## src/rtl/one_wire_rom_collector.sv

```systemverilog
// one_wire_rom_collector: gathers eight received 1-Wire bytes into a 64-bit
// ROM ID, runs a bit-serial Dallas/Maxim CRC-8 over them and reports the
// frame to the host. Partial frames are aborted on inter-byte timeout or clear.
module one_wire_rom_collector #(
  parameter int unsigned TIMEOUT_CYCLES = 50000
) (
  input  logic        clk,
  input  logic        rst_n,
  input  logic        rx_valid,
  input  logic [7:0]  rx_byte,
  input  logic        clear,
  output logic        frame_valid,
  output logic        crc_ok,
  output logic [63:0] rom_id,
  output logic [7:0]  family_code,
  output logic [3:0]  byte_count,
  output logic        busy,
  output logic        err_timeout,
  output logic        err_overrun
);

  localparam int unsigned GW = $clog2(TIMEOUT_CYCLES + 1);
  // Timeout fires on the idle cycle whose increment would reach TIMEOUT_CYCLES.
  localparam logic [GW-1:0] GAP_LAST = GW'(TIMEOUT_CYCLES - 1);
  localparam logic [GW-1:0] GAP_ONE  = GW'(1);

  typedef enum logic [1:0] {IDLE, SHIFT, REPORT} state_t;

  state_t        state;
  logic [7:0]    shreg;
  logic [7:0]    crc;
  logic [2:0]    bitcnt;
  logic [GW-1:0] gapcnt;
  logic [63:0]   frame;

  // One step of the reflected 0x8C CRC, LSB first.
  function automatic logic [7:0] crc_step(input logic [7:0] c, input logic b);
    logic fb;
    fb = c[0] ^ b;
    return (c >> 1) ^ (fb ? 8'h8C : 8'h00);
  endfunction

  assign family_code = rom_id[7:0];
  assign busy        = (state != IDLE) || (byte_count != 4'd0);

  // Frame assembly FSM: byte capture, serial CRC, report, timeout and overrun.
  always_ff @(posedge clk or negedge rst_n) begin
    if (!rst_n) begin
      state       <= IDLE;
      shreg       <= '0;
      crc         <= '0;
      bitcnt      <= '0;
      gapcnt      <= '0;
      frame       <= '0;
      byte_count  <= '0;
      rom_id      <= '0;
      crc_ok      <= 1'b0;
      frame_valid <= 1'b0;
      err_timeout <= 1'b0;
      err_overrun <= 1'b0;
    end else begin
      frame_valid <= 1'b0;
      err_timeout <= 1'b0;
      err_overrun <= 1'b0;
      if (clear) begin
        state      <= IDLE;
        byte_count <= '0;
        crc        <= '0;
        gapcnt     <= '0;
        bitcnt     <= '0;
      end else begin
        if (rx_valid && state != IDLE) begin
          err_overrun <= 1'b1;
        end
        case (state)
          IDLE: begin
            if (rx_valid) begin
              frame[{byte_count[2:0], 3'b000} +: 8] <= rx_byte;
              shreg  <= rx_byte;
              if (byte_count == 4'd0) begin
                crc <= '0;
              end
              gapcnt <= '0;
              bitcnt <= '0;
              state  <= SHIFT;
            end else if (byte_count != 4'd0) begin
              if (gapcnt == GAP_LAST) begin
                err_timeout <= 1'b1;
                byte_count  <= '0;
                crc         <= '0;
                gapcnt      <= '0;
              end else begin
                gapcnt <= gapcnt + GAP_ONE;
              end
            end
          end
          SHIFT: begin
            crc    <= crc_step(crc, shreg[0]);
            shreg  <= shreg >> 1;
            bitcnt <= bitcnt + 3'd1;
            if (bitcnt == 3'd7) begin
              byte_count <= byte_count + 4'd1;
              state      <= (byte_count == 4'd7) ? REPORT : IDLE;
            end
          end
          REPORT: begin
            rom_id      <= frame;
            crc_ok      <= (crc == 8'h00);
            frame_valid <= 1'b1;
            byte_count  <= '0;
            state       <= IDLE;
          end
          default: state <= IDLE;
        endcase
      end
    end
  end

endmodule

```

## config.mk

```make
export PLATFORM = asap7
export DESIGN_NAME = one_wire_rom_collector
export DESIGN_NICKNAME = d
export VERILOG_FILES = /design/src/rtl/one_wire_rom_collector.sv
export SDC_FILE = /design/constraint.sdc
export NUM_CORES = 1
export LEC_CHECK = 0
export BUFFER_PORTS_ARGS = -buffer_cell BUFx2_ASAP7_75t_R
export CAP_MARGIN = 20
export CORE_MARGIN = 1.2
export CORE_UTILIZATION = 64
export CORNER = WC
export DETAILED_ROUTE_END_ITERATION = 7
export PLACE_DENSITY = 0.87
export REMOVE_ABC_BUFFERS = 1
export SYNTH_ARGS = -nofsm -noshare
export SYNTH_HDL_FRONTEND = slang
export SYNTH_SLANG_ARGS = --single-unit
```

## constraint.sdc

```tcl
# times in ps, capacitances in fF
create_clock -name clk -period 1500 [get_ports clk]
set_input_delay 150 -clock clk [delete_from_list [all_inputs] [get_ports clk]]
set_output_delay 150 -clock clk [all_outputs]
set_load 5 [all_outputs]
```

## asap7_excerpts/config.mk

```make
# Some lines of asap7/config.mk
# The design's config.mk overrides what is set with ?=.
export DONT_USE_CELLS          = *x1p*_ASAP7* *xp*_ASAP7*
export DONT_USE_CELLS          += SDF* ICG*
export IO_PLACER_H             ?= M4
export IO_PLACER_V             ?= M5
export MIN_ROUTING_LAYER       ?= M2
export MIN_CLK_ROUTING_LAYER   ?= M4
export MAX_ROUTING_LAYER       ?= M7
```

## asap7_excerpts/tech.lef

```lef
# Some lines of asap7/lef/asap7_tech_1x_201209.lef
LAYER M1
  TYPE ROUTING ;
  DIRECTION VERTICAL ;
  PITCH 0.036 ;
  WIDTH 0.018 ;
END M1
LAYER M2
  TYPE ROUTING ;
  DIRECTION HORIZONTAL ;
  WIDTH 0.018 ;
  PITCH 0.045 0.036 ;
END M2
LAYER M3
  TYPE ROUTING ;
  DIRECTION VERTICAL ;
  PITCH 0.036 ;
  WIDTH 0.018 ;
END M3
LAYER M4
  TYPE ROUTING ;
  DIRECTION HORIZONTAL ;
  PITCH 0.048 ;
  WIDTH 0.024 ;
END M4
LAYER M5
  TYPE ROUTING ;
  DIRECTION VERTICAL ;
  PITCH 0.048 ;
  WIDTH 0.024 ;
END M5
LAYER M6
  TYPE ROUTING ;
  DIRECTION HORIZONTAL ;
  PITCH 0.064 ;
  WIDTH 0.032 ;
END M6
LAYER M7
  TYPE ROUTING ;
  DIRECTION VERTICAL ;
  PITCH 0.064 ;
  WIDTH 0.032 ;
  TYPE ROUTING ;
  DIRECTION VERTICAL ;
END M7
# Some lines of asap7/lef/asap7sc7p5t_28_R_1x_220121a.lef
SITE asap7sc7p5t
  CLASS CORE ;
  SIZE 0.054 BY 0.270 ;
END asap7sc7p5t
```

## asap7_excerpts/setRC.tcl

```tcl
# Some lines of asap7/setRC.tcl
# Resistance in kohm and capacitance in fF, per um of wire. Final timing uses extracted values instead.
set_layer_rc -layer M2 -resistance 4.62311E-02 -capacitance 1.84542E-01
set_layer_rc -layer M3 -resistance 3.63251E-02 -capacitance 1.53955E-01
set_layer_rc -layer M4 -resistance 2.03083E-02 -capacitance 1.89434E-01
set_layer_rc -layer M5 -resistance 1.93005E-02 -capacitance 1.71593E-01
set_layer_rc -layer M6 -resistance 1.18619E-02 -capacitance 1.76146E-01
set_layer_rc -layer M7 -resistance 1.25311E-02 -capacitance 1.47030E-01
set_wire_rc -signal -resistance 3.23151E-02 -capacitance 1.73323E-01
set_wire_rc -clock -resistance 5.13971E-02 -capacitance 1.44549E-01
```

## asap7_excerpts/cells.lib

```liberty
/* An excerpt, not the whole library; the values are those that the flow read. It holds, for a
   selection of cell families, the type with the most instances after synthesis (run 1). It also
   covers part of the worst setup path after synthesis (run 1). Some of that path's arcs have their
   delay table, in full. Where several tables fit an arc's edges, the slowest sets its delay; tables
   that set no delay on this path are left out. All files have the units and conditions of the
   first. Other cells, attributes and tables are omitted. */
/* asap7/lib/NLDM/asap7sc7p5t_AO_RVT_SS_nldm_211120.lib.gz */
library (asap7sc7p5t_AO_RVT_SS_nldm_211120) {
  delay_model : table_lookup;
  capacitive_load_unit (1,ff);
  leakage_power_unit : "1pW";
  time_unit : "1ps";
  voltage_unit : "1V";
  nom_temperature : 100;
  nom_voltage : 0.63;
  operating_conditions (PVT_0P63V_100C) {
    process : 1;
    temperature : 100;
    voltage : 0.63;
  }
  lu_table_template (delay_template_7x7_x1) {
    variable_1 : input_net_transition;
    variable_2 : total_output_net_capacitance;
  }
  cell (AO22x1_ASAP7_75t_R) {
    area : 0.13122;
    pin (Y) {
      direction : output;
      function : "(A1 * A2) + (B1 * B2)";
      timing () {
        related_pin : "B2";
        timing_sense : positive_unate;
        timing_type : combinational;
        when : "(!A1 * A2 * B1)";
        cell_fall (delay_template_7x7_x1) {
          index_1 ("5, 10, 20, 40, 80, 160, 320");
          index_2 ("0.72, 1.44, 2.88, 5.76, 11.52, 23.04, 46.08");
          values ( \
            "36.4809, 41.5297, 49.8823, 64.8289, 93.138, 148.983, 260.398", \
            "37.6888, 42.7444, 51.16, 66.0566, 94.3556, 150.215, 261.618", \
            "40.3512, 45.3815, 53.7974, 68.712, 97.0183, 152.882, 264.293", \
            "46.5119, 51.3908, 59.9679, 74.8862, 103.198, 159.066, 270.477", \
            "56.741, 61.9507, 70.7257, 85.6936, 114.175, 169.52, 280.965", \
            "70.3419, 75.8743, 84.7821, 100.153, 128.823, 184.834, 296.235", \
            "88.2868, 94.3121, 103.832, 119.609, 148.43, 204.758, 316.631" \
          );
        }
      }
    }
    pin (A1) {
      direction : input;
      capacitance : 0.347415;
    }
    pin (A2) {
      direction : input;
      capacitance : 0.380679;
    }
    pin (B1) {
      direction : input;
      capacitance : 0.36981;
    }
    pin (B2) {
      direction : input;
      capacitance : 0.395381;
    }
  }
}
/* asap7/lib/NLDM/asap7sc7p5t_INVBUF_RVT_SS_nldm_220122.lib.gz */
library (asap7sc7p5t_INVBUF_RVT_SS_nldm_211120) {
  cell (BUFx2_ASAP7_75t_R) {
    area : 0.0729;
    leakage_power () {
      value : 1885.9;
    }
    pin (Y) {
      direction : output;
      function : "A";
    }
    pin (A) {
      direction : input;
      capacitance : 0.5065;
    }
  }
  cell (INVx1_ASAP7_75t_R) {
    area : 0.04374;
    leakage_power () {
      value : 707.158;
    }
    pin (Y) {
      direction : output;
      function : "!A";
    }
    pin (A) {
      direction : input;
      capacitance : 0.578766;
    }
  }
}
/* asap7/lib/NLDM/asap7sc7p5t_OA_RVT_SS_nldm_211120.lib.gz */
library (asap7sc7p5t_OA_RVT_SS_nldm_211120) {
  cell (OA21x2_ASAP7_75t_R) {
    area : 0.10206;
    leakage_power () {
      value : 2495.68;
    }
    pin (Y) {
      direction : output;
      function : "(A1 * B) + (A2 * B)";
    }
    pin (A1) {
      direction : input;
      capacitance : 0.513005;
    }
    pin (A2) {
      direction : input;
      capacitance : 0.542924;
    }
    pin (B) {
      direction : input;
      capacitance : 0.531608;
    }
  }
}
/* asap7/lib/NLDM/asap7sc7p5t_SEQ_RVT_SS_nldm_220123.lib */
library (asap7sc7p5t_SEQ_RVT_SS_nldm_220123) {
  cell (DFFASRHQNx1_ASAP7_75t_R) {
    area : 0.37908;
    leakage_power () {
      value : 4004.39;
    }
    pin (QN) {
      direction : output;
      function : "IQN";
    }
    pin (CLK) {
      direction : input;
      capacitance : 0.433982;
    }
    pin (D) {
      direction : input;
      capacitance : 0.527811;
    }
    pin (RESETN) {
      direction : input;
      capacitance : 0.704025;
    }
    pin (SETN) {
      direction : input;
      capacitance : 1.02641;
    }
    ff (IQN,IQNN) {
      clear : "!SETN";
      clocked_on : "CLK";
      next_state : "!D";
      preset : "!RESETN";
    }
  }
}
/* asap7/lib/NLDM/asap7sc7p5t_SIMPLE_RVT_SS_nldm_211120.lib.gz */
library (asap7sc7p5t_SIMPLE_RVT_SS_nldm_211120) {
  lu_table_template (delay_template_7x7_x1) {
    variable_1 : input_net_transition;
    variable_2 : total_output_net_capacitance;
  }
  cell (AND2x2_ASAP7_75t_R) {
    area : 0.08748;
    pin (Y) {
      direction : output;
      function : "(A * B)";
      timing () {
        related_pin : "B";
        timing_sense : positive_unate;
        timing_type : combinational;
        cell_rise (delay_template_7x7_x1) {
          index_1 ("5, 10, 20, 40, 80, 160, 320");
          index_2 ("1.44, 2.88, 5.76, 11.52, 23.04, 46.08, 92.16");
          values ( \
            "27.9971, 33.6814, 43.6938, 62.556, 99.6417, 173.513, 321.044", \
            "29.6422, 35.3243, 45.3045, 64.2141, 101.282, 175.126, 322.664", \
            "32.8624, 38.5289, 48.544, 67.4141, 104.511, 178.392, 325.949", \
            "39.1545, 44.7979, 54.791, 73.6516, 110.788, 184.788, 332.309", \
            "48.3686, 54.1786, 64.3634, 83.3068, 120.4, 194.307, 341.884", \
            "61.0362, 67.081, 77.093, 96.362, 133.583, 207.427, 354.98", \
            "77.367, 84.0879, 94.6544, 113.627, 150.68, 225.064, 372.528" \
          );
        }
      }
    }
    pin (A) {
      direction : input;
      capacitance : 0.447496;
    }
    pin (B) {
      direction : input;
      capacitance : 0.490388;
    }
  }
  cell (NAND2x1_ASAP7_75t_R) {
    area : 0.08748;
    leakage_power () {
      value : 1019.9;
    }
    pin (Y) {
      direction : output;
      function : "(!A) + (!B)";
    }
    pin (A) {
      direction : input;
      capacitance : 0.924899;
    }
    pin (B) {
      direction : input;
      capacitance : 0.924444;
    }
  }
}
```

---- The excerpt's cells in the synthesized netlist (run 1) ----
instances and area
  cell type                      number  area of all instances (um^2)
  DFFASRHQNx1                    173     65.581
  NAND2x1                        121     10.585
  OA21x2                         106     10.818
  INVx1                          84      3.674
  BUFx2                          44      3.208
  AND2x2                         9       0.787
  AO22x1                         2       0.262
  types not in the excerpt (27)  186     19.246
  all cells                      725     114.161

---- Slew, load and delay along the worst setup path after synthesis (run 1) ----
OpenSTA, ideal clock, no wires.
launch
  path type ............................... input to register
  arrival at the input port ............... 150.0 ps
arc by arc
  cell type  pins     edges         slew at the input (ps)  fanout  load capacitance (fF)  arc delay (ps)  output arrival (ps)
  BUFx2      A -> Y   rise -> rise  0.0                     10      6.81                   40.9            190.9
  NOR2x1     B -> Y   rise -> fall  53.7                    2       0.92                   24.8            215.7
  AO22x1     B2 -> Y  fall -> fall  23.7                    4       1.96                   49.5            265.2
  BUFx3      A -> Y   fall -> fall  29.6                    10      6.29                   43.4            308.6
  OR4x2      C -> Y   fall -> fall  28.3                    2       1.40                   73.7            382.3
  XOR2x2     B -> Y   fall -> rise  28.0                    1       0.49                   52.0            434.3
  AND2x2     B -> Y   rise -> rise  14.2                    1       0.53                   27.4            461.7
end of the path
  arrival time ............................ 461.7 ps
  required time ........................... 1466.1 ps
  path slack .............................. 1004.4 ps

==> metrics.txt, run 1 <==
# TYPE chip_impl_metric gauge
chip_impl_metric{name="avgRoutedWirePerCell",unit="um"} 1.82
chip_impl_metric{name="core_region_area",unit="um2"} 172
chip_impl_metric{name="synthesized_area_fraction_occupied_by_adder_cells",unit="%"} 0
chip_impl_metric{name="synth_cell_types",unit=""} 34
chip_impl_metric{name="fmax_achieved",unit="MHz"} 1620
chip_impl_metric{name="synth_top_area_share",unit="%"} 57.4
chip_impl_metric{name="drc_errors",unit=""} 0
chip_impl_metric{name="port_buffers",unit=""} 92
chip_impl_metric{name="cts-buffers-inserted",unit=""} 17
chip_impl_metric{name="power.sequential.fraction",unit="%"} 43.9
chip_impl_metric{name="async_reset_ff_share",unit="%"} 100
chip_impl_metric{name="number_of_nets_in_the_finished_design",unit=""} 963
chip_impl_metric{name="std_cell_rows",unit=""} 48
chip_impl_metric{name="clock_sink_count",unit=""} 173
chip_impl_metric{name="drc_violation_total_after_the_first_tritonroute_iteration",unit=""} 226
chip_impl_metric{name="initial_utilization",unit="%"} 66.3
chip_impl_metric{name="synthSimpleGateAreaFrac",unit="%"} 17.3
chip_impl_metric{name="largest_stage_delay_on_the_critical_path",unit="ps"} 128
chip_impl_info{name="topRoutingLayerUsed",value="M5"} 1
chip_impl_metric{name="antenna_cells",unit=""} 0
chip_impl_info{name="worstPathCellList",value="INVx1 > OR3x1 > INVx4 > BUFx5 > OA21x2"} 1
chip_impl_info{name="crit_start",value="state[0]"} 1
chip_impl_metric{name="period_share",unit="%"} 41.1
chip_impl_info{name="worstSetupEndpointType",value="flip-flop"} 1
chip_impl_metric{name="grt_pass1_vias",unit=""} 6272
chip_impl_metric{name="gp_congestion",unit=""} 0.555
chip_impl_metric{name="cp_data_arrival_time",unit="ps"} 707
chip_impl_metric{name="switching_share",unit="%"} 27.7
chip_impl_metric{name="grt_max_degree",unit=""} 93
chip_impl_metric{name="grt_pass1_wl",unit="um"} 3100
chip_impl_info{name="mostFrequentLayoutCells",value="DFFASRHQNx1_ASAP7_75t_R, TIEHIx1_ASAP7_75t_R, NAND2x1_ASAP7_75t_R"} 1
chip_impl_metric{name="power_switching",unit="uW"} 60.5
chip_impl_metric{name="post_synthesis_mean_instance_area",unit="um2"} 0.157
chip_impl_metric{name="die_x",unit="um"} 15.8
chip_impl_metric{name="ant_nets_after_route",unit=""} 0
chip_impl_metric{name="final.fill_count",unit=""} 806
chip_impl_metric{name="timing.slew.headroom",unit="%"} 5.58
chip_impl_metric{name="p_leak",unit="uW"} 1.19
chip_impl_metric{name="detail_route.wirelength",unit="um"} 1930
chip_impl_metric{name="vias_per_cell",unit=""} 6.72
chip_impl_info{name="critPathLaunchType",value="flip-flop"} 1
chip_impl_metric{name="fp.dieArea",unit="um2"} 248
chip_impl_metric{name="post_cts_repair_timing_setup_buffer_count",unit=""} 0
chip_impl_metric{name="p_int",unit="uW"} 157
chip_impl_metric{name="dr_total_vias",unit=""} 7118
chip_impl_info{name="synth_comb_area_leader",value="simple AND/OR/NAND/NOR gates"} 1
chip_impl_metric{name="pwr_density_cell",unit="nW/um2"} 1650
chip_impl_info{name="cts_tree",value="built"} 1
chip_impl_metric{name="required",unit="ps"} 1590
chip_impl_metric{name="synthesis.instances",unit=""} 725
chip_impl_metric{name="dpl_worst_slack",unit="ps"} 865
chip_impl_metric{name="synthToLayoutAreaGrowth",unit="%"} 16.1
chip_impl_info{name="r2r-start",value="state[0]"} 1
chip_impl_metric{name="setup_viol_count_final",unit=""} 0
chip_impl_metric{name="finalHoldViolations",unit=""} 0
chip_impl_metric{name="firstDrtPassIters",unit=""} 4
chip_impl_metric{name="die-height",unit="um"} 15.8
chip_impl_info{name="root_buffer",value="BUFx4_ASAP7_75t_R"} 1
chip_impl_metric{name="timing.reg2reg.worst_path_depth",unit=""} 5
chip_impl_metric{name="synth_warnings",unit=""} 1
chip_impl_metric{name="clock-skew-final",unit="ps"} 8.22
chip_impl_metric{name="globalRoute.totalOverflow",unit=""} 0
chip_impl_metric{name="clk_pin_slew",unit="ps"} 24
chip_impl_metric{name="groute.usage.overall",unit="%"} 9.59
chip_impl_metric{name="place.detailed.hpwl",unit="um"} 1290
chip_impl_metric{name="wirelength_m2",unit="um"} 653
chip_impl_metric{name="synth-xor-area-share",unit="%"} 1.12
chip_impl_info{name="crit_path_top_delay_cell",value="BUFx5_ASAP7_75t_R"} 1
chip_impl_metric{name="final.min_clock_period",unit="ps"} 616
chip_impl_metric{name="route.m4.wl",unit="um"} 246
chip_impl_metric{name="reg2reg_slack",unit="ps"} 884
chip_impl_metric{name="final-max-slew-violation-count",unit=""} 0
chip_impl_metric{name="power.clock.fraction",unit="%"} 42.7
chip_impl_info{name="crit_type",value="reg -> reg"} 1
chip_impl_metric{name="vdd_drop_max",unit="uV"} 760
chip_impl_info{name="worst_reg2reg_path_endpoint",value="rom_id[58]"} 1
chip_impl_metric{name="area_fraction_in_compound_gates_after_synthesis",unit="%"} 16.9
chip_impl_metric{name="clk-insertion-delay-late",unit="ps"} 125
chip_impl_metric{name="max_cap_viol_count",unit=""} 0
chip_impl_info{name="synth.largest_area_cell",value="DFFASRHQNx1_ASAP7_75t_R"} 1
chip_impl_info{name="outcome",value="finished clean"} 1
chip_impl_metric{name="hold_buffers",unit=""} 0
chip_impl_metric{name="synthesis.area",unit="um2"} 114
chip_impl_metric{name="tightestPinTransition",unit="ps"} 302
chip_impl_info{name="hold_path_class",value="in -> async"} 1
chip_impl_metric{name="proportion_of_layout_cells_with_a_drive_suffix_above_1",unit="%"} 28.3
chip_impl_metric{name="comb_power_share",unit="%"} 13.5
chip_impl_metric{name="synth-seq-cells",unit=""} 173
chip_impl_info{name="most_common_flop_cell_mapped_by_yosys",value="DFFASRHQNx1_ASAP7_75t_R"} 1
chip_impl_metric{name="postLayoutSetupSlackWorst",unit="ps"} 884
chip_impl_info{name="synth_area_leaders",value="DFFASRHQNx1_ASAP7_75t_R, OA21x2_ASAP7_75t_R, NAND2x1_ASAP7_75t_R"} 1
chip_impl_metric{name="ctsLongestPathBuffers",unit=""} 2
chip_impl_info{name="setup_repair_after_global_routing_missed_its_margin",value="false"} 1
chip_impl_metric{name="dr_wl_m3",unit="um"} 965
chip_impl_metric{name="design.portCount",unit=""} 93
chip_impl_metric{name="synth_seq_area_share",unit="%"} 57.4
chip_impl_metric{name="cts_htree_levels",unit=""} 4
chip_impl_metric{name="post_cts_resized",unit=""} 0
chip_impl_metric{name="tns",unit="ps"} 0
chip_impl_metric{name="worst-path-max-fanout",unit=""} 81
==> flip-flops by register name, summed over array words and instances (netlist names) <==
signal       cells
rom_id          64
byte_count       4
shreg            8
err_timeout      1
bitcnt           3
frame_valid      1
gapcnt          16
crc              8
frame           64
crc_ok           1
state            2
err_overrun      1
==> power groups by stage <==
stage | logic [uW] | clock network (uW) | registers (uW)
after floorplan | 21.6 | 0 | 97.0
after global placement | 29.1 | 0 | 97.5
after detailed placement | 29.3 | 0 | 97.6
after CTS | 29.4 | 93.6 | 95.9
after global routing | 31.0 | 96.8 | 96.2
final | 29.5 | 93.3 | 95.9
==> area by class of cell <==
cell class / instances / area, um2 / area share [%]
Clock buffer: 26 / 5.02 / 3.79
Clock inverter: 6 / 0.496 / 0.374
Inverter: 84 / 3.72 / 2.81
Multi-Input combinational cell: 408 / 40.3 / 30.4
Sequential cell: 173 / 65.6 / 49.5
Tap cell: 96 / 2.80 / 2.11
Tie cell: 173 / 7.57 / 5.71
Timing Repair Buffer: 94 / 7.04 / 5.31
==> Yosys cell counts, drive strengths merged (4+ instances only) <==
cell,number
OR5,4
OAI22,8
OR3,11
OR4,9
OR2,4
BUF,59
XOR2,5
NAND2,121
AO21,36
AOI21,8
INV,84
OA211,9
AND2,9
AND3,19
OA21,106
OAI21,9
AND4,7
DFFASRHQN,173
NOR2,30
==> stage by stage <==
step / utilization [%] / instance area, um2 / cells / total power, uW / hold slack (ps)
3_3_place_gp: 73.8 / 127 / 1028 / 127 / 81.5
5_1_grt: 77.0 / 133 / 1060 / 224 / 50.6
3_5_place_dp: 73.8 / 127 / 1028 / 127 / 82.5
4_1_cts: 77.0 / 133 / 1060 / 219 / 54.4
2_1_floorplan: - / 117 / 838 / 119 / 79.1
6_report: 77.0 / 133 / 1060 / 219 / 47.6
==> critical path: cells and delay by family, from the launching register on <==
kind	cells	cell delay, ps
buf+inv	3	250
flops	1	119
compound gates	1	77
simple gates	1	66
==> metal layers <==
layer	GRT usage, %	up-vias
M1	-	2609
M2	23.0	3920
M3	18.9	520
M4	2.62	69
M5	2.85	0
M6	0	0
M7	0	-
==> worst max-delay path by stage <==
stage	slack, ps	cells past startpoint	end
global route	882	4	busy
detailed placement	865	6	crc_ok
CTS	899	6	crc_ok
finish	884	5	rom_id[58]
global placement	866	6	crc_ok
floorplan	414	5	crc_ok
==> cell families after synthesis <==
logic type                count (synthesis)
buffers and inverters                   143
DFF                                     173
and+or+nand+nor                         218
xor gates and xnor gates                  8
other                                     1
AOI/OAI and AO/OA                       182
Note: power is estimated with default switching activity, not from simulation.
==> inputs of run 2 (changes only) <==
--- a/config.mk
+++ b/config.mk
@@ -5,13 +5,14 @@
 export SDC_FILE = /design/constraint.sdc
 export NUM_CORES = 1
 export LEC_CHECK = 0
+export ABC_AREA = 1
 export BUFFER_PORTS_ARGS = -buffer_cell BUFx2_ASAP7_75t_R
 export CAP_MARGIN = 20
 export CORE_MARGIN = 1.2
-export CORE_UTILIZATION = 64
+export CORE_UTILIZATION = 60
 export CORNER = WC
 export DETAILED_ROUTE_END_ITERATION = 7
-export PLACE_DENSITY = 0.87
+export PLACE_DENSITY = 0.82
 export REMOVE_ABC_BUFFERS = 1
 export SYNTH_ARGS = -nofsm -noshare
 export SYNTH_HDL_FRONTEND = slang
==> constraint.sdc (replaced) <==
# times in ps, capacitances in fF
create_clock -name clk -period 585 [get_ports clk]
set_input_delay 58.5 -clock clk [delete_from_list [all_inputs] [get_ports clk]]
set_output_delay 58.5 -clock clk [all_outputs]
set_load 5 [all_outputs]
==> metrics.txt, run 2 <==
# TYPE chip_impl_metric gauge
chip_impl_metric{name="vias_per_cell",unit=""} 6.67
chip_impl_metric{name="clock-skew-final",unit="ps"} 8.60
chip_impl_metric{name="globalRoute.totalOverflow",unit=""} 0
chip_impl_metric{name="clk-insertion-delay-late",unit="ps"} 125
chip_impl_metric{name="fmax_achieved",unit="MHz"} 1940
chip_impl_info{name="crit_path_end",value="byte_count[0]"} 1
chip_impl_metric{name="final.fill_count",unit=""} 1033
chip_impl_metric{name="synth_seq_area_share",unit="%"} 53.6
chip_impl_info{name="crit_start",value="state[0]"} 1
chip_impl_metric{name="port_buffers",unit=""} 92
chip_impl_metric{name="groute.usage.overall",unit="%"} 10.1
chip_impl_metric{name="proportion_of_layout_cells_with_a_drive_suffix_above_1",unit="%"} 16.5
chip_impl_metric{name="antenna_cells",unit=""} 0
chip_impl_info{name="cts_tree",value="built"} 1
chip_impl_info{name="synth_area_leaders",value="DFFASRHQNx1_ASAP7_75t_R, AO21x1_ASAP7_75t_R, NOR2x1_ASAP7_75t_R"} 1
chip_impl_metric{name="synthesis.area",unit="um2"} 122
chip_impl_metric{name="clk_pin_slew",unit="ps"} 25
chip_impl_metric{name="required",unit="ps"} 697
chip_impl_metric{name="power.clock.fraction",unit="%"} 42.2
chip_impl_metric{name="synthesis.instances",unit=""} 866
chip_impl_metric{name="gr-usage-m4",unit="%"} 2.40
chip_impl_metric{name="grt_max_degree",unit=""} 76
chip_impl_metric{name="ctsLongestPathBuffers",unit=""} 2
chip_impl_info{name="r2r-start",value="state[0]"} 1
chip_impl_metric{name="detail_route.wirelength",unit="um"} 2250
chip_impl_metric{name="dr_total_vias",unit=""} 8289
chip_impl_metric{name="max_cap_viol_count",unit=""} 0
chip_impl_metric{name="core_region_area",unit="um2"} 199
chip_impl_info{name="worstSetupEndpointType",value="flip-flop"} 1
chip_impl_metric{name="avgRoutedWirePerCell",unit="um"} 1.81
chip_impl_metric{name="p_leak",unit="uW"} 1.47
chip_impl_metric{name="post_synthesis_mean_instance_area",unit="um2"} 0.141
chip_impl_metric{name="async_reset_ff_share",unit="%"} 100
chip_impl_metric{name="place.detailed.hpwl",unit="um"} 1580
chip_impl_info{name="worstPathCellList",value="BUFx2 > INVx1 > NAND2x1 > INVx1 > OAI21x1 > INVx1 > NAND3x1 > NAND2x1"} 1
chip_impl_metric{name="timing.reg2reg.worst_path_depth",unit=""} 8
chip_impl_metric{name="final.min_clock_period",unit="ps"} 514
chip_impl_metric{name="cts-buffers-inserted",unit=""} 17
chip_impl_metric{name="final-max-slew-violation-count",unit=""} 0
chip_impl_metric{name="switching_share",unit="%"} 32.8
chip_impl_info{name="timing.critical_path.mode_cell",value="INVx1_ASAP7_75t_R"} 1
chip_impl_metric{name="synth-seq-cells",unit=""} 173
chip_impl_metric{name="period_share",unit="%"} 87.9
chip_impl_metric{name="worst_hold_slack",unit="ps"} 8.28
chip_impl_info{name="synth.largest_area_cell",value="DFFASRHQNx1_ASAP7_75t_R"} 1
chip_impl_metric{name="fp.dieArea",unit="um2"} 278
chip_impl_info{name="synthMostInstantiatedCell",value="DFFASRHQNx1_ASAP7_75t_R"} 1
chip_impl_metric{name="largest_stage_delay_on_the_critical_path",unit="ps"} 132
chip_impl_info{name="hold_path_class",value="in -> async"} 1
chip_impl_metric{name="std_cell_rows",unit=""} 52
chip_impl_metric{name="fin_area",unit="um2"} 143
chip_impl_info{name="mostFrequentLayoutCells",value="DFFASRHQNx1_ASAP7_75t_R, TIEHIx1_ASAP7_75t_R, INVx1_ASAP7_75t_R"} 1
chip_impl_info{name="critPathLaunchType",value="flip-flop"} 1
chip_impl_metric{name="post_cts_repair_timing_setup_buffer_count",unit=""} 0
chip_impl_metric{name="tns",unit="ps"} 0
chip_impl_metric{name="firstDrtPassIters",unit=""} 4
chip_impl_metric{name="clock_sink_count",unit=""} 173
chip_impl_metric{name="comb_power_share",unit="%"} 16.0
chip_impl_metric{name="groute.layer.m3.usage",unit="%"} 21.0
chip_impl_metric{name="cp_data_arrival_time",unit="ps"} 626
chip_impl_info{name="worst_reg2reg_path_endpoint",value="byte_count[0]"} 1
chip_impl_metric{name="synth_top_area_share",unit="%"} 53.6
chip_impl_metric{name="gp_congestion",unit=""} 0.585
chip_impl_metric{name="cts_htree_levels",unit=""} 4
chip_impl_metric{name="grt_pass1_wl",unit="um"} 3690
chip_impl_metric{name="synthToLayoutAreaGrowth",unit="%"} 17.2
chip_impl_metric{name="placed_area",unit="um2"} 137
chip_impl_metric{name="grt_pass1_vias",unit=""} 7530
chip_impl_info{name="crit_path_top_delay_cell",value="BUFx2_ASAP7_75t_R"} 1
chip_impl_metric{name="die_x",unit="um"} 16.7
chip_impl_metric{name="ant_nets_after_route",unit=""} 0
chip_impl_metric{name="p_int",unit="uW"} 347
chip_impl_metric{name="timing.slew.headroom",unit="%"} 24.9
chip_impl_metric{name="power_switching",unit="uW"} 171
chip_impl_metric{name="path_buf_inv",unit=""} 4
chip_impl_info{name="critical-path-top-delay-family",value="buffers and inverters"} 1
chip_impl_metric{name="drc_errors",unit=""} 0
chip_impl_info{name="reg_top3",value="frame (64), rom_id (64), gapcnt (16)"} 1
chip_impl_metric{name="cp_num_cells",unit=""} 8
chip_impl_info{name="most_common_flop_cell_mapped_by_yosys",value="DFFASRHQNx1_ASAP7_75t_R"} 1
chip_impl_metric{name="number_of_nets_in_the_finished_design",unit=""} 1139
chip_impl_metric{name="power.sequential.fraction",unit="%"} 41.8
chip_impl_metric{name="initial_utilization",unit="%"} 61.3
chip_impl_metric{name="synth_cell_types",unit=""} 31
chip_impl_metric{name="synth_warnings",unit=""} 1
chip_impl_metric{name="reg2reg_slack",unit="ps"} 71
chip_impl_info{name="root_buffer",value="BUFx4_ASAP7_75t_R"} 1
chip_impl_metric{name="vdd_drop_max",unit="uV"} 2030
chip_impl_metric{name="drc_violation_total_after_the_first_tritonroute_iteration",unit=""} 192
chip_impl_info{name="globalRoute.busiestLayer",value="M2"} 1
chip_impl_metric{name="pwr_density_cell",unit="nW/um2"} 3620
chip_impl_metric{name="gr-usage-m2",unit="%"} 23.6
chip_impl_metric{name="place_inst",unit=""} 1198
chip_impl_metric{name="instances_no_fill",unit=""} 1243
chip_impl_info{name="synthTopCellsByCount",value="DFFASRHQNx1_ASAP7_75t_R, INVx1_ASAP7_75t_R, AO21x1_ASAP7_75t_R, NOR2x1_ASAP7_75t_R, AND3x1_ASAP7_75t_R"} 1
chip_impl_metric{name="setup_viol_count_final",unit=""} 0
chip_impl_metric{name="die-height",unit="um"} 16.7
chip_impl_metric{name="worst-path-max-fanout",unit=""} 42
chip_impl_info{name="setup_repair_after_global_routing_missed_its_margin",value="false"} 1
chip_impl_info{name="crit_type",value="reg -> reg"} 1
chip_impl_metric{name="finalHoldViolations",unit=""} 0
chip_impl_metric{name="design.portCount",unit=""} 93
chip_impl_info{name="outcome",value="finished clean"} 1
chip_impl_metric{name="tightestPinTransition",unit="ps"} 240
## run 2: cell types whose count changed in the layout (fill, tap and decap cells not counted), moves of 9 or more
| cell | previous run | this run |
|---|---|---|
| AND3x1_ASAP7_75t_R | 18 | 95 |
| AO21x1_ASAP7_75t_R | 35 | 147 |
| BUFx2_ASAP7_75t_R | 92 | 115 |
| INVx1_ASAP7_75t_R | 83 | 150 |
| NAND2x1_ASAP7_75t_R | 121 | 49 |
| NOR2x1_ASAP7_75t_R | 30 | 105 |
| OA211x2_ASAP7_75t_R | 9 | 0 |
| OA21x2_ASAP7_75t_R | 106 | 3 |
| OAI21x1_ASAP7_75t_R | 9 | 25 |
## run 2: worst min path at each step
| stage | start | to | slack (ps) |
|---|---|---|---|
| finish | rst_n | byte_count[1] | 8 |
| global route | rst_n | byte_count[1] | 5 |
| CTS | rx_valid | err_overrun | 0.04 |
| detailed placement | bitcnt[2] | bitcnt[2] | 87 |
| global placement | gapcnt[9] | gapcnt[9] | 87 |
| floorplan | rst_n | bitcnt[0] | 30 |
## run 2: worst min-delay path, stage by stage
cell and delay (ps):
BUFx2_ASAP7_75t_R 19, BUFx2_ASAP7_75t_R 23, BUFx2_ASAP7_75t_R 23, BUFx8_ASAP7_75t_R 42
## run 2: power by group through the flow
stage	registers (uW)	logic (uW)	clock network (uW)
final	217	83.4	219
after floorplan	221	61.3	0
after detailed placement	221	80.7	0
after global routing	218	88.2	229
after CTS	217	82.6	220
after global placement	221	79.1	0
## run 2: layout make-up
| class | count | area, um2 | share of cell area [%] |
|---|---|---|---|
| sequential | 173 | 65.6 | 45.8 |
| tap | 104 | 3.03 | 2.12 |
| clock inverter | 10 | 1.41 | 0.987 |
| tie | 173 | 7.57 | 5.28 |
| clock buffer | 21 | 3.89 | 2.72 |
| timing repair buffer | 122 | 9.49 | 6.62 |
| multi-input combinational | 485 | 45.5 | 31.7 |
| inverter | 155 | 6.88 | 4.80 |
## run 2: metrics by stage
stage | setup WS [ps] | power, uW | utilization [%]
final | 70.7 | 519 | 71.9
after global routing | 48.0 | 535 | 71.9
after CTS | 67.8 | 520 | 71.8
after detailed placement | 75.5 | 302 | 68.7
after global placement | 88.5 | 300 | 68.7
after floorplan | -89.4 | 282 | -
## run 2: routing by layer
layer / wire length [um] / share of wire [%] / vias up
M2: 758 / 34 / 4539
M3: 1160 / 51 / 613
M5: 57 / 2.5 / 0
M6: 0 / 0 / 0
M1: - / - / 3066
M7: 0 / 0 / -
M4: 277 / 12 / 71
## run 2: repair_timing
action | 4_1_cts | 5_1_grt
hold endpoints to repair | 125 | 1
hold buffers | 13 | 1
endpoints found under the setup margin | 0 | 0
## run 2: logic make-up (layout without fill, tap and decap cells)
| kind of cell | Yosys count | after routing | synth area share, % |
|---|---|---|---|
| flip-flops | 173 | 173 | 53.6 |
| other | 1 | 173 | 0.0358 |
| buffers and inverters | 207 | 308 | 9.17 |
| AND/OR/NAND/NOR | 294 | 294 | 22.3 |
| AO/OA/AOI/OAI | 190 | 190 | 14.8 |
| XOR/XNOR | 1 | 1 | 0.131 |
==> inputs of run 3 (changes only) <==
--- a/config.mk
+++ b/config.mk
@@ -5,11 +5,10 @@
 export SDC_FILE = /design/constraint.sdc
 export NUM_CORES = 1
 export LEC_CHECK = 0
-export ABC_AREA = 1
 export BUFFER_PORTS_ARGS = -buffer_cell BUFx2_ASAP7_75t_R
 export CAP_MARGIN = 20
 export CORE_MARGIN = 1.2
-export CORE_UTILIZATION = 60
+export CORE_UTILIZATION = 59
 export CORNER = WC
 export DETAILED_ROUTE_END_ITERATION = 7
 export PLACE_DENSITY = 0.82
==> metrics.txt, run 3 (synthesized netlist as in run 1, its figures left out) <==
# TYPE chip_impl_metric gauge
chip_impl_info{name="cts_tree",value="built"} 1
chip_impl_metric{name="reg2reg_slack",unit="ps"} 77
chip_impl_metric{name="finalHoldViolations",unit=""} 0
chip_impl_metric{name="p_leak",unit="uW"} 1.23
chip_impl_metric{name="clk_pin_slew",unit="ps"} 24
chip_impl_metric{name="vdd_drop_max",unit="uV"} 1930
chip_impl_info{name="root_buffer",value="BUFx4_ASAP7_75t_R"} 1
chip_impl_metric{name="initial_utilization",unit="%"} 61.2
chip_impl_metric{name="period_share",unit="%"} 86.9
chip_impl_metric{name="path_buf_inv",unit=""} 0
chip_impl_metric{name="avgRoutedWirePerCell",unit="um"} 1.81
chip_impl_metric{name="cp_num_cells",unit=""} 5
chip_impl_metric{name="max_cap_viol_count",unit=""} 0
chip_impl_metric{name="cp_data_arrival_time",unit="ps"} 598
chip_impl_metric{name="design.portCount",unit=""} 93
chip_impl_metric{name="cts_htree_levels",unit=""} 4
chip_impl_metric{name="dr_total_vias",unit=""} 7136
chip_impl_metric{name="hold-path-cell-count",unit=""} 4
chip_impl_metric{name="required",unit="ps"} 674
chip_impl_metric{name="die-height",unit="um"} 16.3
chip_impl_info{name="worstPathCellList",value="OR5x1 > OR3x1 > OR5x1 > XOR2x2 > AND2x2"} 1
chip_impl_metric{name="grt_max_degree",unit=""} 87
chip_impl_info{name="crit_path_top_delay_cell",value="DFFASRHQNx1_ASAP7_75t_R"} 1
chip_impl_metric{name="placed_area",unit="um2"} 128
chip_impl_metric{name="drc_errors",unit=""} 0
chip_impl_metric{name="detail_route.wirelength",unit="um"} 1970
chip_impl_metric{name="firstDrtPassIters",unit=""} 4
chip_impl_metric{name="synthToLayoutAreaGrowth",unit="%"} 18.0
chip_impl_info{name="critPathLaunchType",value="flip-flop"} 1
chip_impl_info{name="mostFrequentLayoutCells",value="DFFASRHQNx1_ASAP7_75t_R, TIEHIx1_ASAP7_75t_R, NAND2x1_ASAP7_75t_R"} 1
chip_impl_metric{name="worst-path-max-fanout",unit=""} 6
chip_impl_metric{name="port_buffers",unit=""} 92
chip_impl_metric{name="clk-insertion-delay-late",unit="ps"} 123
chip_impl_metric{name="gr-usage-m2",unit="%"} 21.8
chip_impl_info{name="critical-path-top-delay-family",value="simple AND/OR/NAND/NOR gates"} 1
chip_impl_info{name="worstSetupEndpointType",value="flip-flop"} 1
chip_impl_metric{name="place.detailed.hpwl",unit="um"} 1350
chip_impl_metric{name="timing.reg2reg.worst_path_depth",unit=""} 5
chip_impl_info{name="outcome",value="finished clean"} 1
chip_impl_metric{name="cts-buffers-inserted",unit=""} 17
chip_impl_metric{name="tightestPinTransition",unit="ps"} 225
chip_impl_info{name="worstHoldEndpoint",value="bitcnt[2]"} 1
chip_impl_metric{name="layout.core_utilization",unit="%"} 72.2
chip_impl_metric{name="timing.slew.headroom",unit="%"} 29.7
chip_impl_metric{name="antenna_cells",unit=""} 0
chip_impl_metric{name="globalRoute.totalOverflow",unit=""} 0
chip_impl_metric{name="groute.usage.overall",unit="%"} 9.17
chip_impl_info{name="crit_type",value="reg -> reg"} 1
chip_impl_metric{name="std_cell_rows",unit=""} 50
chip_impl_metric{name="clock-skew-final",unit="ps"} 8.02
chip_impl_metric{name="core_region_area",unit="um2"} 187
chip_impl_info{name="setup_repair_after_global_routing_missed_its_margin",value="false"} 1
chip_impl_info{name="r2r-start",value="gapcnt[1]"} 1
chip_impl_info{name="globalRoute.busiestLayer",value="M2"} 1
chip_impl_metric{name="grt_pass1_wl",unit="um"} 3190
chip_impl_metric{name="grt_pass1_vias",unit=""} 6554
chip_impl_metric{name="final-max-slew-violation-count",unit=""} 0
chip_impl_metric{name="setup_viol_count_final",unit=""} 0
chip_impl_metric{name="proportion_of_layout_cells_with_a_drive_suffix_above_1",unit="%"} 30.0
chip_impl_metric{name="ant_nets_after_route",unit=""} 0
chip_impl_metric{name="clock_sink_count",unit=""} 173
chip_impl_info{name="timing.critical_path.mode_cell",value="OR5x1_ASAP7_75t_R"} 1
chip_impl_metric{name="gp_congestion",unit=""} 0.547
chip_impl_metric{name="groute.layer.m3.usage",unit="%"} 18.1
chip_impl_metric{name="final.min_clock_period",unit="ps"} 508
chip_impl_metric{name="drc_violation_total_after_the_first_tritonroute_iteration",unit=""} 255
chip_impl_metric{name="largest_stage_delay_on_the_critical_path",unit="ps"} 120
chip_impl_info{name="worst_hold_startpoint",value="clear"} 1
chip_impl_info{name="worst_reg2reg_path_endpoint",value="gapcnt[13]"} 1
chip_impl_metric{name="fin_area",unit="um2"} 135
chip_impl_metric{name="vias_per_cell",unit=""} 6.56
chip_impl_metric{name="fp.dieArea",unit="um2"} 266
chip_impl_metric{name="die_x",unit="um"} 16.3
chip_impl_metric{name="fmax_achieved",unit="MHz"} 1970
chip_impl_metric{name="number_of_nets_in_the_finished_design",unit=""} 986
chip_impl_metric{name="pwr_density_cell",unit="nW/um2"} 4100
chip_impl_info{name="hold_path_class",value="in -> reg"} 1
chip_impl_info{name="reg_top3",value="frame (64), rom_id (64), gapcnt (16)"} 1
chip_impl_metric{name="ctsLongestPathBuffers",unit=""} 2
chip_impl_metric{name="gr-usage-m4",unit="%"} 2.76
-- run 3: worst reg2reg max path, delay by kind of cell (launching register included) --
kind | cells | stage delay [ps]
and+or+nand+nor | 4 | 291
xor gates and xnor gates | 1 | 64
DFF | 1 | 120
-- run 3: per-layer routing --
metal | wire length [um] | vias up | part of all wire (%)
M7 | 0 | - | 0
M5 | 61 | 0 | 3.1
M6 | 0 | 0 | 0
M4 | 229 | 69 | 12
M2 | 696 | 3972 | 35
M1 | - | 2655 | -
M3 | 980 | 440 | 50
-- run 3: report_power, final --
group / internal, uW / switching [uW]
combinational: 29.8 / 46.5
sequential: 232 / 12.1
clock: 127 / 103
total: 389 / 162
-- run 3: repair_timing --
| action | CTS | global route |
|---|---|---|
| setup buffers | 0 | 0 |
| hold buffers | 13 | 0 |
| hold endpoints to repair | 152 | 0 |
-- run 3: metrics by stage --
stage / setup TNS (ps) / total power (uW) / hold slack, ps / setup slack, ps / cells
after floorplan: -30856 / 303 / 30.3 / -501 / 838
after global placement: 0 / 323 / 81.3 / 90.5 / 1042
after detailed placement: 0 / 325 / 83.7 / 85.2 / 1042
after CTS: 0 / 554 / 7.07 / 78.6 / 1087
after global routing: 0 / 567 / 9.44 / 64.6 / 1087
final: 0 / 552 / 10.0 / 76.6 / 1087
-- run 3: worst max-delay path by stage --
stage | from | to | slack, ps
global placement | gapcnt[1] | gapcnt[13] | 91
floorplan | state[0] | crc_ok | -501
finish | gapcnt[1] | gapcnt[13] | 77
global route | gapcnt[1] | gapcnt[13] | 65
detailed placement | gapcnt[1] | gapcnt[13] | 85
CTS | gapcnt[1] | gapcnt[13] | 79
-- run 3: cell type report --
cell class	instances	area [um2]
sequential	173	65.6
fill	925	52.0
multi-input combinational	408	40.3
timing repair buffer	117	9.14
tie	173	7.57
clock buffer	22	4.33
inverter	84	3.72
tap	100	2.92
clock inverter	10	1.12
